`config.mk`:
```
export PLATFORM = asap7
export DESIGN_NAME = rv2t_csr_access_ctl
export DESIGN_NICKNAME = d
export VERILOG_FILES = /design/src/rtl/rv2t_csr_access_ctl_pkg.sv /design/src/rtl/rv2t_csr_access_ctl.sv
export SDC_FILE = /design/constraint.sdc
export NUM_CORES = 1
export LEC_CHECK = 0
export BUFFER_PORTS_ARGS = -buffer_cell BUFx2_ASAP7_75t_R
export CORE_MARGIN = 1
export CORE_UTILIZATION = 60
export CORNER = WC
export CTS_CLUSTER_DIAMETER = 40
export DETAILED_ROUTE_END_ITERATION = 16
export GPL_TIMING_DRIVEN = 0
export HOLD_SLACK_MARGIN = 5.0
export PLACE_DENSITY = 0.94
export SYNTH_ARGS = -nofsm -noshare
export SYNTH_HDL_FRONTEND = slang
export SYNTH_SLANG_ARGS = --single-unit
```
`constraint.sdc`:
```
# times in ps, capacitances in fF
create_clock -name clk -period 890 [get_ports clk]
set_input_delay 44.5 -clock clk [delete_from_list [all_inputs] [get_ports clk]]
set_output_delay 44.5 -clock clk [all_outputs]
set_load 1 [all_outputs]
```
`src/rtl/rv2t_csr_access_ctl_pkg.sv`:
```
// Shared constants and FSM encoding for the Zicsr access sequencer.
package rv2t_csr_access_ctl_pkg;

    localparam int unsigned XLEN          = 32;
    localparam int unsigned CSR_ADDR_BITS = 12;
    localparam int unsigned REG_ADDR_BITS = 5;

    localparam logic [2:0] F3_CSRRW = 3'b001;
    localparam logic [2:0] F3_CSRRS = 3'b010;
    localparam logic [2:0] F3_CSRRC = 3'b011;
    localparam logic [2:0] F3_IMM   = 3'b100;

    // csr_addr[11:10] == 2'b11 marks the read-only CSR space
    localparam logic [CSR_ADDR_BITS-1:0] CSR_RO_MASK = 12'hC00;

    typedef enum logic [2:0] {
        ST_IDLE    = 3'd0,
        ST_RD_REQ  = 3'd1,
        ST_RD_WAIT = 3'd2,
        ST_WR_REQ  = 3'd3,
        ST_WR_WAIT = 3'd4,
        ST_FIN     = 3'd5
    } state_e;

endpackage

```
`src/rtl/rv2t_csr_access_ctl.sv`:
```
// Sequences one Zicsr instruction (read, read-modify-write compute, write) against the CSR block,
// returning the old CSR value for rd writeback and flagging illegal accesses.
module rv2t_csr_access_ctl #(
    parameter int unsigned XLEN          = rv2t_csr_access_ctl_pkg::XLEN,
    parameter int unsigned CSR_ADDR_BITS = rv2t_csr_access_ctl_pkg::CSR_ADDR_BITS,
    parameter int unsigned REG_ADDR_BITS = rv2t_csr_access_ctl_pkg::REG_ADDR_BITS
) (
    input  logic                     clk,
    input  logic                     reset_n,
    input  logic                     sync_reset,
    input  logic                     start,
    input  logic                     abort,
    input  logic [2:0]               funct3,
    input  logic [CSR_ADDR_BITS-1:0] csr_addr,
    input  logic [XLEN-1:0]          rs1_data,
    input  logic [REG_ADDR_BITS-1:0] rs1_uimm,
    input  logic [REG_ADDR_BITS-1:0] rd_addr,
    output logic                     csr_read_enable,
    output logic [CSR_ADDR_BITS-1:0] csr_read_addr,
    input  logic                     csr_read_en_in,
    input  logic [XLEN-1:0]          csr_read_data_in,
    output logic                     csr_write_enable,
    output logic [CSR_ADDR_BITS-1:0] csr_write_addr,
    output logic [XLEN-1:0]          csr_write_data,
    input  logic                     csr_fault_in,
    output logic                     busy,
    output logic                     done,
    output logic                     rd_write_enable,
    output logic [REG_ADDR_BITS-1:0] rd_write_addr,
    output logic [XLEN-1:0]          rd_write_data,
    output logic                     illegal_csr
);
    import rv2t_csr_access_ctl_pkg::*;

    localparam logic [CSR_ADDR_BITS-1:0] RO_MASK = CSR_ADDR_BITS'(CSR_RO_MASK);

    // Bitwise read-modify-write of the CSR value
    function automatic logic [XLEN-1:0] f_rmw(input logic [1:0]      op,
                                              input logic [XLEN-1:0] old_val,
                                              input logic [XLEN-1:0] opnd);
        logic [XLEN-1:0] res;
        res = opnd;
        if (op == F3_CSRRS[1:0]) res = old_val | opnd;
        if (op == F3_CSRRC[1:0]) res = old_val & ~opnd;
        return res;
    endfunction

    state_e                   r_state, w_state_nxt;
    logic [1:0]               r_op, w_op_nxt;
    logic [CSR_ADDR_BITS-1:0] r_addr, w_addr_nxt;
    logic [XLEN-1:0]          r_operand, w_operand_nxt;
    logic [XLEN-1:0]          r_old, w_old_nxt;
    logic [XLEN-1:0]          r_new, w_new_nxt;
    logic [REG_ADDR_BITS-1:0] r_rd, w_rd_nxt;
    logic                     r_do_write, w_do_write_nxt;
    logic                     r_illegal, w_illegal_nxt;

    logic            w_is_rw;
    logic            w_do_read;
    logic            w_do_write;
    logic            w_illegal_acc;
    logic [XLEN-1:0] w_operand;
    logic            w_rd_req;
    logic            w_wr_req;
    logic            w_fin;

    // Accept-time decode straight from the execute-stage inputs
    always_comb begin
        w_is_rw       = (funct3[1:0] == F3_CSRRW[1:0]);
        w_operand     = ((funct3 & F3_IMM) != 3'b000) ? XLEN'(rs1_uimm) : rs1_data;
        w_do_read     = !(w_is_rw && (rd_addr == '0));
        w_do_write    = w_is_rw || (rs1_uimm != '0);
        w_illegal_acc = (funct3[1:0] == 2'b00) ||
                        (w_do_write && ((csr_addr & RO_MASK) == RO_MASK));
    end

    always_comb begin
        w_state_nxt    = r_state;
        w_op_nxt       = r_op;
        w_addr_nxt     = r_addr;
        w_operand_nxt  = r_operand;
        w_old_nxt      = r_old;
        w_new_nxt      = r_new;
        w_rd_nxt       = r_rd;
        w_do_write_nxt = r_do_write;
        w_illegal_nxt  = r_illegal;

        case (r_state)
            ST_IDLE: begin
                if (start) begin
                    w_op_nxt       = funct3[1:0];
                    w_addr_nxt     = csr_addr;
                    w_operand_nxt  = w_operand;
                    w_rd_nxt       = rd_addr;
                    w_do_write_nxt = w_do_write;
                    w_illegal_nxt  = w_illegal_acc;
                    w_old_nxt      = '0;
                    w_new_nxt      = w_operand;
                    if (w_illegal_acc)  w_state_nxt = ST_FIN;
                    else if (w_do_read) w_state_nxt = ST_RD_REQ;
                    else                w_state_nxt = ST_WR_REQ;
                end
            end
            ST_RD_REQ: w_state_nxt = ST_RD_WAIT;
            ST_RD_WAIT: begin
                if (csr_fault_in) begin
                    w_illegal_nxt = 1'b1;
                    w_state_nxt   = ST_FIN;
                end else if (csr_read_en_in) begin
                    w_old_nxt   = csr_read_data_in;
                    w_new_nxt   = f_rmw(r_op, csr_read_data_in, r_operand);
                    w_state_nxt = r_do_write ? ST_WR_REQ : ST_FIN;
                end
            end
            ST_WR_REQ: w_state_nxt = ST_WR_WAIT;
            ST_WR_WAIT: begin
                if (csr_fault_in) w_illegal_nxt = 1'b1;
                w_state_nxt = ST_FIN;
            end
            ST_FIN:  w_state_nxt = ST_IDLE;
            default: w_state_nxt = ST_IDLE;
        endcase

        if (abort) w_state_nxt = ST_IDLE;

        // Synchronous reset folds into the next-state values
        if (sync_reset) begin
            w_state_nxt    = ST_IDLE;
            w_op_nxt       = '0;
            w_addr_nxt     = '0;
            w_operand_nxt  = '0;
            w_old_nxt      = '0;
            w_new_nxt      = '0;
            w_rd_nxt       = '0;
            w_do_write_nxt = 1'b0;
            w_illegal_nxt  = 1'b0;
        end

        w_rd_req = (w_state_nxt == ST_RD_REQ);
        w_wr_req = (w_state_nxt == ST_WR_REQ);
        w_fin    = (w_state_nxt == ST_FIN);
    end

    always_ff @(posedge clk or negedge reset_n) begin
        if (!reset_n) begin
            r_state          <= ST_IDLE;
            r_op             <= '0;
            r_addr           <= '0;
            r_operand        <= '0;
            r_old            <= '0;
            r_new            <= '0;
            r_rd             <= '0;
            r_do_write       <= 1'b0;
            r_illegal        <= 1'b0;
            busy             <= 1'b0;
            csr_read_enable  <= 1'b0;
            csr_read_addr    <= '0;
            csr_write_enable <= 1'b0;
            csr_write_addr   <= '0;
            csr_write_data   <= '0;
            done             <= 1'b0;
            illegal_csr      <= 1'b0;
            rd_write_enable  <= 1'b0;
            rd_write_addr    <= '0;
            rd_write_data    <= '0;
        end else begin
            r_state          <= w_state_nxt;
            r_op             <= w_op_nxt;
            r_addr           <= w_addr_nxt;
            r_operand        <= w_operand_nxt;
            r_old            <= w_old_nxt;
            r_new            <= w_new_nxt;
            r_rd             <= w_rd_nxt;
            r_do_write       <= w_do_write_nxt;
            r_illegal        <= w_illegal_nxt;
            busy             <= (w_state_nxt != ST_IDLE);
            csr_read_enable  <= w_rd_req;
            csr_read_addr    <= w_rd_req ? w_addr_nxt : '0;
            csr_write_enable <= w_wr_req;
            csr_write_addr   <= w_wr_req ? w_addr_nxt : '0;
            csr_write_data   <= w_wr_req ? w_new_nxt : '0;
            done             <= w_fin;
            illegal_csr      <= w_fin && w_illegal_nxt;
            rd_write_enable  <= w_fin && !w_illegal_nxt && (w_rd_nxt != '0);
            rd_write_addr    <= w_fin ? w_rd_nxt : '0;
            rd_write_data    <= w_fin ? w_old_nxt : '0;
        end
    end

endmodule

```
## After elaboration in Yosys (flattened, before gate mapping)

Index checks and enable logic that the tools add are counted.

| operators by class | value |
|---|---|
| reduce and logical (&&, ||, !) cells | 18 |
| bitwise operators | 3 |
| order comparisons | 0 |
| $mul | 0 |
| add/sub/neg operators | 0 |
| div/mod/pow operators | 0 |
| equality and inequality tests | 11 |
| shift-type cells | 0 |
| muxes and demuxes | 46 |

Operators with widths:

| cell | number |
|---|---|
| $mux 32 | 16 |
| $pmux 32 s2 | 2 |
| $mux 12 | 5 |
| $and 32x32->32 | 1 |
| $not 32->32 | 1 |
| $or 32x32->32 | 1 |
| $mux 3 | 7 |
| $mux 5 | 4 |
| $pmux 3 s5 | 1 |
| $reduce_bool 5->1 | 2 |
| $eq 3x2->1 const B | 3 |
| $mux 2 | 4 |
| $eq 2x2->1 const B | 3 |
| $eq 3x1->1 const B | 2 |
| $eq 3x3->1 const B | 2 |
| $mux 1 | 6 |
| $logic_and 1x1->1 | 5 |
| $logic_not 5->1 | 1 |
| $reduce_bool 2->1 | 2 |
| $logic_not 3->1 | 1 |
| $reduce_bool 3->1 | 1 |
| $eq 2x1->1 const B | 1 |
| $logic_not 2->1 | 1 |
| $logic_or 1x1->1 | 2 |
| 4 further kinds | 4 |

| storage, ports and cells | value |
|---|---|
| ROM bits | 0 |
| flip-flop bits (word level) | 219 |
| bits of input ports | 96 |
| output and inout port bits | 99 |
| memories kept | 0 |
| memory bits (writable) | 0 |
| bits in latches | 0 |

## Longest topological paths before layout

Gate-level depths: netlist (run 1).

| depth | value |
|---|---|
| depth after elaboration | 12 |
| mapped depth | 9 |

## Least setup slack after synthesis (run 1)

OpenSTA, ideal clock, no wires.

| path | value |
|---|---|
| kind | register -> register |
| from | register r_state[2] |
| to | register csr_write_data[5] |
| period minus slack after synthesis | 477.5 ps |
| setup slack | 412.5 ps |
| data arrival time | 444.3 ps |
| required time | 856.8 ps |
| cell stages (with the launch flop) | 9 |
| path through | DFFASRHQNx1 AND3x2 AND2x2 AND5x1 AO22x2 AND4x1 BUFx6f BUFx12f AND2x4 |

| on the way | value |
|---|---|
| longest elaborated chain between the ends | 7 |

Ends and longest elaborated chain:

| item | RTL line | RTL |
|---|---|---|
| start, declared | rv2t_csr_access_ctl.sv:48 | `state_e r_state, w_state_nxt;` |
| start signal, assigned | rv2t_csr_access_ctl.sv:167 | `r_state <= w_state_nxt;` |
| $mux 3 | rv2t_csr_access_ctl.sv:109 | `end else if (csr_read_en_in) begin` |
| $mux 3 | rv2t_csr_access_ctl.sv:106 | `if (csr_fault_in) begin` |
| $pmux 3 s5 | rv2t_csr_access_ctl.sv:88 | `case (r_state)` |
| $mux 3 | rv2t_csr_access_ctl.sv:124 | `if (abort) w_state_nxt = ST_IDLE;` |
| $mux 3 | rv2t_csr_access_ctl.sv:127 | `if (sync_reset) begin` |
| $eq 3x2->1 | rv2t_csr_access_ctl.sv:140 | `w_wr_req = (w_state_nxt == ST_WR_REQ);` |
| $mux 32 (*) | rv2t_csr_access_ctl.sv:181 | `csr_write_data <= w_wr_req ? w_new_nxt : '0;` |
| end signal, assigned | rv2t_csr_access_ctl.sv:181 |  |
| end, declared | rv2t_csr_access_ctl.sv:24 | `output logic [XLEN-1:0] csr_write_data,` |

Mark *: on every way between the ends. The rest lies on a longest branch, timed or not.
A chain may end at the register's enable or synchronous reset.

## Worst setup path after layout (run 1)

| path | value |
|---|---|
| from | register r_state[2] |
| to | register r_operand[27] |

| on the way | value |
|---|---|
| longest elaborated chain between the ends | 3 |

Ends and longest elaborated chain:

| item | RTL line | RTL |
|---|---|---|
| $logic_not 3->1 | rv2t_csr_access_ctl.sv:88 |  |
| $reduce_bool 2->1 (no source line) | n/a |  |
| $reduce_and 2->1 (no source line) | n/a |  |
| end signal, assigned | rv2t_csr_access_ctl.sv:170 | `r_operand <= w_operand_nxt;` |
| end, declared | rv2t_csr_access_ctl.sv:51 | `logic [XLEN-1:0] r_operand, w_operand_nxt;` |

No other way between the ends.

==> results of run 1 <==
[kinds of logic after synthesis]
family,after synthesis
buf+inv,273
compound gates,193
flops,219
simple gates,282
other cells,1
[repair_timing]
| action | CTS | global route |
|---|---|---|
| setup endpoints to repair | 0 | 0 |
| hold endpoints to repair | 269 | 11 |
| hold buffers | 196 | 11 |
[cell usage after synthesis, drive strengths merged]
cell type	number	area share
AOI211	1	0.0012
OAI22	27	0.026
OR2	2	0.0012
TIEHI	1	0.00029
OR5	2	0.0016
INV	177	0.052
OA211	14	0.011
AO22	25	0.024
AND4	1	0.00068
AOI21	6	0.0047
OR3	75	0.044
OR4	3	0.0021
OA21	69	0.047
AO21	15	0.0088
BUF	96	0.055
AND2	102	0.075
OAI21	6	0.0047
NOR2	66	0.039
AND5	2	0.0016
NAND2	21	0.013
NOR3	1	0.0011
AO32	29	0.023
DFFASRHQN	219	0.56
AO221	1	0.00098
AND3	7	0.0042
[final timing paths]
kind / startpoint / endpoint / slack (ps) / cells after the start
min in group asynchronous: reset_n / rd_write_data[16] / 29 / 5
max reg2reg: r_state[2] / r_operand[27] / 331 / 8
min reg2reg: r_old[30] / r_old[30] / 98 / 2
max in group asynchronous: reset_n / r_rd[1] / 585 / 8
max: r_state[2] / r_operand[27] / 331 / 8
min: csr_addr[7] / csr_read_addr[7] / 10 / 6
[metrics by stage]
step | utilization | cells
global placement | 0.7154 | 1496
finish | 0.8096 | 1749
global route | 0.8096 | 1749
CTS | 0.8063 | 1738
detailed placement | 0.7212 | 1499
floorplan | - | 1186
[flip-flops by register name (all words and copies together) (netlist names), 2 cells and up]
register,flops
r_op,2
r_new,32
csr_write_data,32
r_old,32
r_rd,5
r_operand,32
r_state,3
rd_write_addr,5
rd_write_data,32
csr_write_addr,12
r_addr,12
csr_read_addr,12
[critical path, stage by stage, from the launching register on]
cell and delay, ps:
DFFASRHQNx1 126, AND3x2 67, AND2x2 38, BUFx3 42, AND3x1 54, BUFx3 48, BUFx2 55, AO32x1 50
BUFx2 29
[cells in the final DEF (no fill, tap or decap), types with 32 or more instances in the layout]
master,netlist,routed
OA21x2,69,69
TIEHIx1,1,219
DFFASRHQNx1,219,219
AND2x4,39,39
BUFx2,79,482
OR3x1,75,75
BUFx8,0,32
AND2x2,63,63
INVx1,176,176
NOR2x1,66,66
[per-layer routing]
| metal | global-route usage | up-vias | wire, um |
|---|---|---|---|
| M1 | - | 4148 | - |
| M2 | 0.2995 | 6283 | 1025 |
| M3 | 0.3244 | 1245 | 2095 |
| M4 | 0.04403 | 173 | 599 |
| M5 | 0.03132 | 4 | 138 |
| M6 | 0 | 0 | 1 |
| M7 | 0 | - | 0 |
[final cells by class]
class,count,area (um2)
plain buffers,96,8.209
clock buffers,39,6.357
clock inverters,4,0.3062
fillers,833,46.86
inverters,177,7.757
multi-input cells,475,49.97
flip-flops and latches,219,83.02
well taps,116,3.383
tie cells,219,9.579
repair buffers,404,30.65
[report_power, final]
part | switching [uW] | leakage [uW] | internal, uW
registers | 3.68 | 0.408 | 140
clock network | 79.9 | 0.123 | 108
logic | 41.8 | 1.75 | 34.6
total | 125 | 2.28 | 282
==> results_dict.tcl, run 1 <==
set metrics [dict create \
    timing.hold.ws_ps 9.523 \
    power_density_mw_per_mm2 2058 \
    clock-sinks 219 \
    rows 58 \
    max_cap_violations 0 \
    ys_warn_count 1 \
    final-setup-viol-count 0 \
    postCtsSetupRepairBufs 0 \
    skew_ps 16.71 \
    crit_type "flip-flop to flip-flop" \
    synthCells 968 \
    grt_max_degree 72 \
    syn_to_final_growth_pct 33.71 \
    crit_required_ps 996 \
    drive_gt1_frac 0.4636 \
    total_power_uw 410.0 \
    fmax_mhz 1789 \
    period_share 0.6281 \
    status "complete, no violations" \
    cts_tree "built" \
    rsz0062_at_grt "no" \
    finalNetCount 1715 \
    cts_root_buf "BUFx4" \
    synth-adder-area-share 0 \
    vias 11850 \
    cts_htree_levels 1 \
    synth_comb_area_leader "simple AND/OR/NAND/NOR gates" \
    dp_hpwl_mm 2.457 \
    io_pins 195 \
    cts_buffers 27 \
    cts_resized 0 \
    worstMarginPinSlew_ps 174.1 \
    relSlewSlack 0.4558 \
    dieArea_um2 315.3 \
    hp-class "primary input to flip-flop" \
    synthSimpleGateAreaFrac 0.1834 \
    num_antenna_cells 0 \
    critPathArrivalTime_ps 665 \
    synthXorXnorAreaFrac 0 \
    antenna_left 0 \
    grt.overflow.total 0 \
    core-area_um2 246.1 \
    dpl-instance-area_um2 177.5 \
    grt_pass1_wl_mm 5.866 \
    place_ws_ps 369.5 \
    finalSetupTns_ps 0 \
    yosysUniqueCellTypes 34 \
    ys_seq_area_frac 0.5572 \
    setup_ws_ps 331.0 \
    drtPass1Iterations 4 \
    hold_violations 0 \
    fin_area_um2 199.2 \
    drc 0 \
    cts_max_path_buffers 3 \
    slew_violations 0 \
    gp_congestion 0.5969 \
    ir_drop_mv 1.429 \
    via_per_inst 6.777 \
    totalWireLength_mm 3.859 \
    worstSetupEndpointType "flip-flop" \
    cp-start-kind "flip-flop" \
    crit_fanout 10 \
    start_util 0.6055 \
    clk_latency_ps 149 \
    syn_area_um2 149.0 \
    synth_compound_area_frac 0.1520 \
    io_buffers 194 \
    grt_pass1_vias 11130 \
    die_height_um 17.76 \
    first_iter_violations 307 \
    min_period_ps 559.0 \
    clk_pin_slew_ps 25 \
    die_w_um 17.76 \
    avgSynthCellArea_um2 0.1539 \
    gr-usage-all-layers 0.1434 \
    ys_ff_latch 219 \
    p_leak_uw 2.280 \
    routedWlPerCell_um 2.206 \
]
Power figures use the tool's default switching activity.
==> run 2: changes to the inputs <==
--- a/config.mk
+++ b/config.mk
@@ -5,15 +5,16 @@
 export SDC_FILE = /design/constraint.sdc
 export NUM_CORES = 1
 export LEC_CHECK = 0
+export ABC_AREA = 1
 export BUFFER_PORTS_ARGS = -buffer_cell BUFx2_ASAP7_75t_R
 export CORE_MARGIN = 1
-export CORE_UTILIZATION = 60
+export CORE_UTILIZATION = 57
 export CORNER = WC
 export CTS_CLUSTER_DIAMETER = 40
 export DETAILED_ROUTE_END_ITERATION = 16
 export GPL_TIMING_DRIVEN = 0
 export HOLD_SLACK_MARGIN = 5.0
-export PLACE_DENSITY = 0.94
+export PLACE_DENSITY = 0.91
 export SYNTH_ARGS = -nofsm -noshare
 export SYNTH_HDL_FRONTEND = slang
 export SYNTH_SLANG_ARGS = --single-unit
==> constraint.sdc (replaced) <==
# times in ps, capacitances in fF
create_clock -name clk -period 538 [get_ports clk]
set_input_delay 26.9 -clock clk [delete_from_list [all_inputs] [get_ports clk]]
set_output_delay 26.9 -clock clk [all_outputs]
set_load 1 [all_outputs]
==> run 2 against run 1 <==
Power up 71%. Design area grew 3.8%. Critical path depth grew 3.
==> results_dict.tcl, run 2 <==
set metrics [dict create \
    yosysTopAreaCell "DFFASRHQNx1" \
    worstMarginPinSlew_ps 130.8 \
    synth_flop_cell "DFFASRHQNx1" \
    avgSynthCellArea_um2 0.1434 \
    slew_violations 0 \
    crit_required_ps 647 \
    dp_hpwl_mm 2.541 \
    grt_pass1_wl_mm 6.244 \
    via_per_inst 6.477 \
    synth.most_common_cell "INVx1" \
    fmax_mhz 1874 \
    startpoint "r_state[1]" \
    cts_tree "built" \
    clk_pin_slew_ps 25 \
    start_util 0.5811 \
    grt_max_degree 70 \
    rr_startpoint "r_state[1]" \
    cp-start-kind "flip-flop" \
    power_frac_seq 0.334 \
    switching_share 0.3087 \
    worstSetupEndpoint "rd_write_data[19]" \
    die_height_um 18.19 \
    regArea_um2 83.02 \
    hp-start "csr_read_data_in[3]" \
    skew_ps 11.96 \
    worstSetupEndpointType "flip-flop" \
    async_flop_share 1.000 \
    final-setup-viol-count 0 \
    totalWireLength_mm 4.175 \
    relSlewSlack 0.5912 \
    grt_pass1_vias 11990 \
    period_share 0.9918 \
    final_common_cell "BUFx2" \
    ys_warn_count 1 \
    hp-class "primary input to flip-flop" \
    ys_ff_latch 219 \
    switchingPower_uw 215.9 \
    use_m2 0.2885 \
    clk_latency_ps 144 \
    rows 59 \
    syn_to_final_growth_pct 38.32 \
    core-area_um2 257.2 \
    slowest_stage "DFFASRHQNx1" \
    finalNetCount 1872 \
    routedWlPerCell_um 2.181 \
    yosysUniqueCellTypes 25 \
    cp_slowest_stage_delay_ps 112 \
    cts_root_buf "BUFx4" \
    syn_area_um2 149.5 \
    utilization 0.8039 \
    ys_seq_area_frac 0.5554 \
    antenna_left 0 \
    n_fill_cell 956 \
    num_antenna_cells 0 \
    yosys-top-cells-area "DFFASRHQNx1 (56%), NOR2x1 (7.5%), INVx1 (7.5%)" \
    combPwrFrac 0.196 \
    r2r_end "rd_write_data[19]" \
    timing.hold.ws_ps 11.54 \
    grt.overflow.total 0 \
    die_w_um 18.19 \
    r2r_setup_slack_ps 4 \
    crit_type "flip-flop to flip-flop" \
    rr_worst_depth 11 \
    gr-max-usage-layer "M3" \
    gr-usage-all-layers 0.1504 \
    max_cap_violations 0 \
    io_buffers 192 \
    grt_use_m3 0.3520 \
    finalSetupTns_ps 0 \
    vias 12400 \
    gp_congestion 0.5963 \
    cts_buffers 26 \
    total_power_uw 699.6 \
    yosysTopAreaCellShare 0.5554 \
    crit_fanout 10 \
    ir_drop_mv 2.279 \
    p_leak_uw 2.181 \
    power_density_mw_per_mm2 3384 \
    hold_violations 0 \
    status "complete, no violations" \
    clkPwrFrac 0.471 \
    drtPass1Iterations 4 \
    drc 0 \
    clock-sinks 219 \
    final_cell_mix "BUFx2 (515), INVx1 (251), DFFASRHQNx1 (219), TIEHIx1 (219), NOR2x1 (127)" \
    drive_gt1_frac 0.3742 \
    cts_htree_levels 1 \
    cp_common_cell "NAND2x2" \
    cts_max_path_buffers 3 \
    synthCells 1042 \
    p_int_uw 481.5 \
    first_iter_violations 290 \
    crit_chain "NAND2x1 > NOR2x2 > NAND2x2 > BUFx2 > NAND2x2 > BUFx3 > BUFx4f > NOR2x1 > OAI21x1 > INVx2 > AND3x1" \
    yosys-top-cells-count "INVx1 (255), DFFASRHQNx1 (219), NOR2x1 (128)" \
    multi_input_area_um2 49.06 \
    critPathArrivalTime_ps 643 \
    io_pins 195 \
    use_m4 0.05213 \
    dieArea_um2 331.0 \
    min_period_ps 533.6 \
]
-- run 2: cell count changes in the layout (fill, tap and decap cells not counted), moves of 43 or more --
cell / change
AND2x2: -43
AND3x1: +84
AO21x1: +54
INVx1: +75
NOR2x1: +61
OR3x1: -75
-- run 2: per-stage QoR --
step                cell area, um2  setup slack, ps  std cells
floorplan                    159.0            60.45       1260
finish                       206.8            4.422       1914
detailed placement           177.9           -1.892       1573
global placement             176.4           -168.3       1570
global route                 206.8           -4.587       1914
CTS                          205.5            3.468       1900
-- run 2: power groups by stage --
stage	Combinational, uW	Sequential, uW	Clock, uW
after global placement	97.8	239	0
after global routing	142	234	340
final	137	234	329
after detailed placement	102	239	0
after CTS	129	233	325
after floorplan	70.9	238	0
-- run 2: cells by family after synthesis --
logic type	share of synthesized area
AOI/OAI and AO/OA	0.1701
buffers and inverters	0.1165
DFF	0.5554
other	0.0002926
and+or+nand+nor	0.1577
-- run 2: worst min path at each step --
stage	end	slack (ps)	cells after the start
4_1_cts	r_new[25]	6	6
3_5_place_dp	rd_write_data[10]	43	1
2_1_floorplan	busy	-1	0
3_3_place_gp	r_addr[4]	66	3
5_1_grt	r_old[10]	6	7
6_report	r_old[3]	12	7
-- run 2: area by class of cell --
| class | count | area share |
|---|---|---|
| tie | 219 | 0.04633 |
| buffer | 52 | 0.02306 |
| clock buffer | 48 | 0.03491 |
| multi-input combinational | 489 | 0.2373 |
| sequential | 219 | 0.4015 |
| timing repair buffer | 488 | 0.1787 |
| inverter | 281 | 0.06156 |
| tap | 118 | 0.01664 |
-- run 2: metal layers --
layer / up-vias / wire length [um]
M7: - / 0
M6: 2 / 0
M5: 2 / 163
M4: 172 / 616
M3: 1246 / 2303
M2: 6547 / 1091
M1: 4428 / -
-- run 2: critical path: cells and delay by family, from the launching register on --
kind	cells	cell delay (ps)
AOI/OAI and AO/OA	1	21
buffers and inverters	4	139
DFF	1	112
and+or+nand+nor	6	224
-- run 2: what timing repair did --
| item | in CTS | in global routing |
|---|---|---|
| setup endpoints to repair | 10 | 130 |
| hold buffers | 279 | 6 |
| hold endpoints to repair | 373 | 8 |
| setup buffers | 0 | 8 |
| pin swaps | 0 | 3 |
==> run 3: changes to the inputs <==
--- a/config.mk
+++ b/config.mk
@@ -15,6 +15,7 @@
 export GPL_TIMING_DRIVEN = 0
 export HOLD_SLACK_MARGIN = 5.0
 export PLACE_DENSITY = 0.91
+export RECOVER_POWER = 100
 export SYNTH_ARGS = -nofsm -noshare
 export SYNTH_HDL_FRONTEND = slang
 export SYNTH_SLANG_ARGS = --single-unit
==> run 3 against run 2 <==
The run now ends with slew limit unresolved. Via count grew 0.16%. Worst hold slack improved by 0.17 ps. Routed wire length did not move. Fmax down 0.32%. Cell count unchanged. Combinational power hardly changed. Global-route usage stayed put. Power shrank 0.16%. Clock power barely moved. Clock skew rose by 1.1 ps. Setup slack worse by 1.7 ps.
==> results_dict.tcl, run 3 (synthesis results as in run 2) <==
set metrics [dict create \
    final_common_cell "BUFx2" \
    hp-class "primary input to flip-flop" \
    timing.hold.ws_ps 11.72 \
    first_iter_violations 312 \
    regArea_um2 83.02 \
    slew_violations 126 \
    relSlewSlack -0.5054 \
    final-setup-viol-count 0 \
    stdcell_count 1914 \
    status "finished, violations left" \
    die_height_um 18.19 \
    dieArea_um2 331.0 \
    grt_max_degree 70 \
    ir_drop_mv 2.284 \
    skew_ps 13.09 \
    gp_congestion 0.5963 \
    cts_root_buf "BUFx4" \
    num_antenna_cells 0 \
    drive_gt1_frac 0.3742 \
    power_density_mw_per_mm2 3393 \
    core-area_um2 257.2 \
    grt_pass1_wl_mm 6.244 \
    max_cap_violations 0 \
    clock-sinks 219 \
    final_cell_mix "BUFx2 (518), INVx1 (251), DFFASRHQNx1 (219), TIEHIx1 (219), NOR2x1 (127)" \
    io_buffers 192 \
    cp-start-kind "flip-flop" \
    crit_fanout 10 \
    worstSetupEndpointType "flip-flop" \
    crit_type "flip-flop to flip-flop" \
    place_ws_ps -1.892 \
    min_period_ps 535.3 \
    rr_startpoint "r_state[1]" \
    via_per_inst 6.487 \
    setup_ws_ps 2.717 \
    hold_violations 0 \
    finalNetCount 1872 \
    io_pins 195 \
    drc 0 \
    crit_required_ps 647 \
    antenna_left 0 \
    cts_tree "built" \
    place_inst 1573 \
    totalWireLength_mm 4.175 \
    violations "slew limit" \
    clk_pin_slew_ps 26 \
    grt.overflow.total 0 \
    hp-start "rs1_data[26]" \
    worstMarginPinSlew_ps 481.7 \
    drtPass1Iterations 4 \
    cts_htree_levels 1 \
    p_leak_uw 2.159 \
    startpoint "r_state[1]" \
    vias 12420 \
    routedWlPerCell_um 2.181 \
    multi_input_area_um2 49.06 \
    syn_to_final_growth_pct 37.74 \
    gr-usage-all-layers 0.1504 \
    clk_latency_ps 144 \
    start_util 0.5811 \
    period_share 0.9949 \
    fmax_mhz 1868 \
    grt_pass1_vias 11990 \
    critPathArrivalTime_ps 644 \
    cts_buffers 26 \
    dp_hpwl_mm 2.541 \
    cts_max_path_buffers 3 \
    die_w_um 18.19 \
    n_fill_cell 960 \
    rows 59 \
]
==> run 3: area by class of cell <==
type,instances,area share
repair buffers,488,0.1752
flip-flops and latches,219,0.4032
tie cells,219,0.04653
clock buffers,48,0.03505
multi-input cells,489,0.2383
plain buffers,52,0.02316
inverters,281,0.06182
well taps,118,0.01671
==> run 3: critical path, cell delays in order (launching register included) <==
cell and delay [ps]:
DFFASRHQNx1 112, NAND2x1 50, NOR2x2 45, NAND2x2 46
BUFx2 44, NAND2x2 18, BUFx3 36, BUFx4f 42
NOR2x1 28, OAI21x1 21, INVx2 18, AND3x1 39
==> run 3: routing by layer <==
metal | vias to the layer above | global-route usage | wire length, um
M1 | 4428 | - | -
M2 | 6550 | 0.2885 | 1065
M3 | 1254 | 0.3520 | 2311
M4 | 185 | 0.05213 | 625
M5 | 0 | 0.03770 | 172
M6 | 0 | 0 | 0
M7 | - | 0 | 0
==> run 3: final timing paths <==
path | endpoint | slack, ps | depth (start not counted)
hold reg to reg | csr_write_data[12] | 105 | 3
min in group asynchronous | r_old[15] | 76 | 7
max in group asynchronous | rd_write_data[23] | 41 | 9
setup / recovery | rd_write_data[19] | 3 | 11
hold / removal | r_new[26] | 12 | 7
setup reg to reg | rd_write_data[19] | 3 | 11
==> run 3: power breakdown <==
| part | switching, uW | internal (uW) | leakage, uW | total (uW) |
|---|---|---|---|---|
| Combinational | 77.2 | 56.3 | 1.62 | 135 |
| Sequential | 4.65 | 228 | 0.405 | 234 |
| Clock | 134 | 195 | 0.132 | 330 |
| Total | 216 | 480 | 2.16 | 699 |
==> run 3: repair_timing <==
action / 4_1_cts / 5_1_grt
setup buffers: 0 / 8
pin swaps: 0 / 3
endpoints found under the hold margin: 373 / 8
setup endpoints to repair: 10 / 130
hold buffers: 279 / 6
cloned: 0 / 0
==> run 3: stage by stage <==
stage	setup TNS (ps)	total power (uW)	cell area, um2	utilization
floorplan	0	308.9	159.0	-
global placement	-34558	336.4	176.4	0.6860
detailed placement	-4.340	340.3	177.9	0.6915
CTS	0	687.4	205.5	0.7990
global route	-15.31	714.1	205.9	0.8005
finish	0	698.5	205.9	0.8005
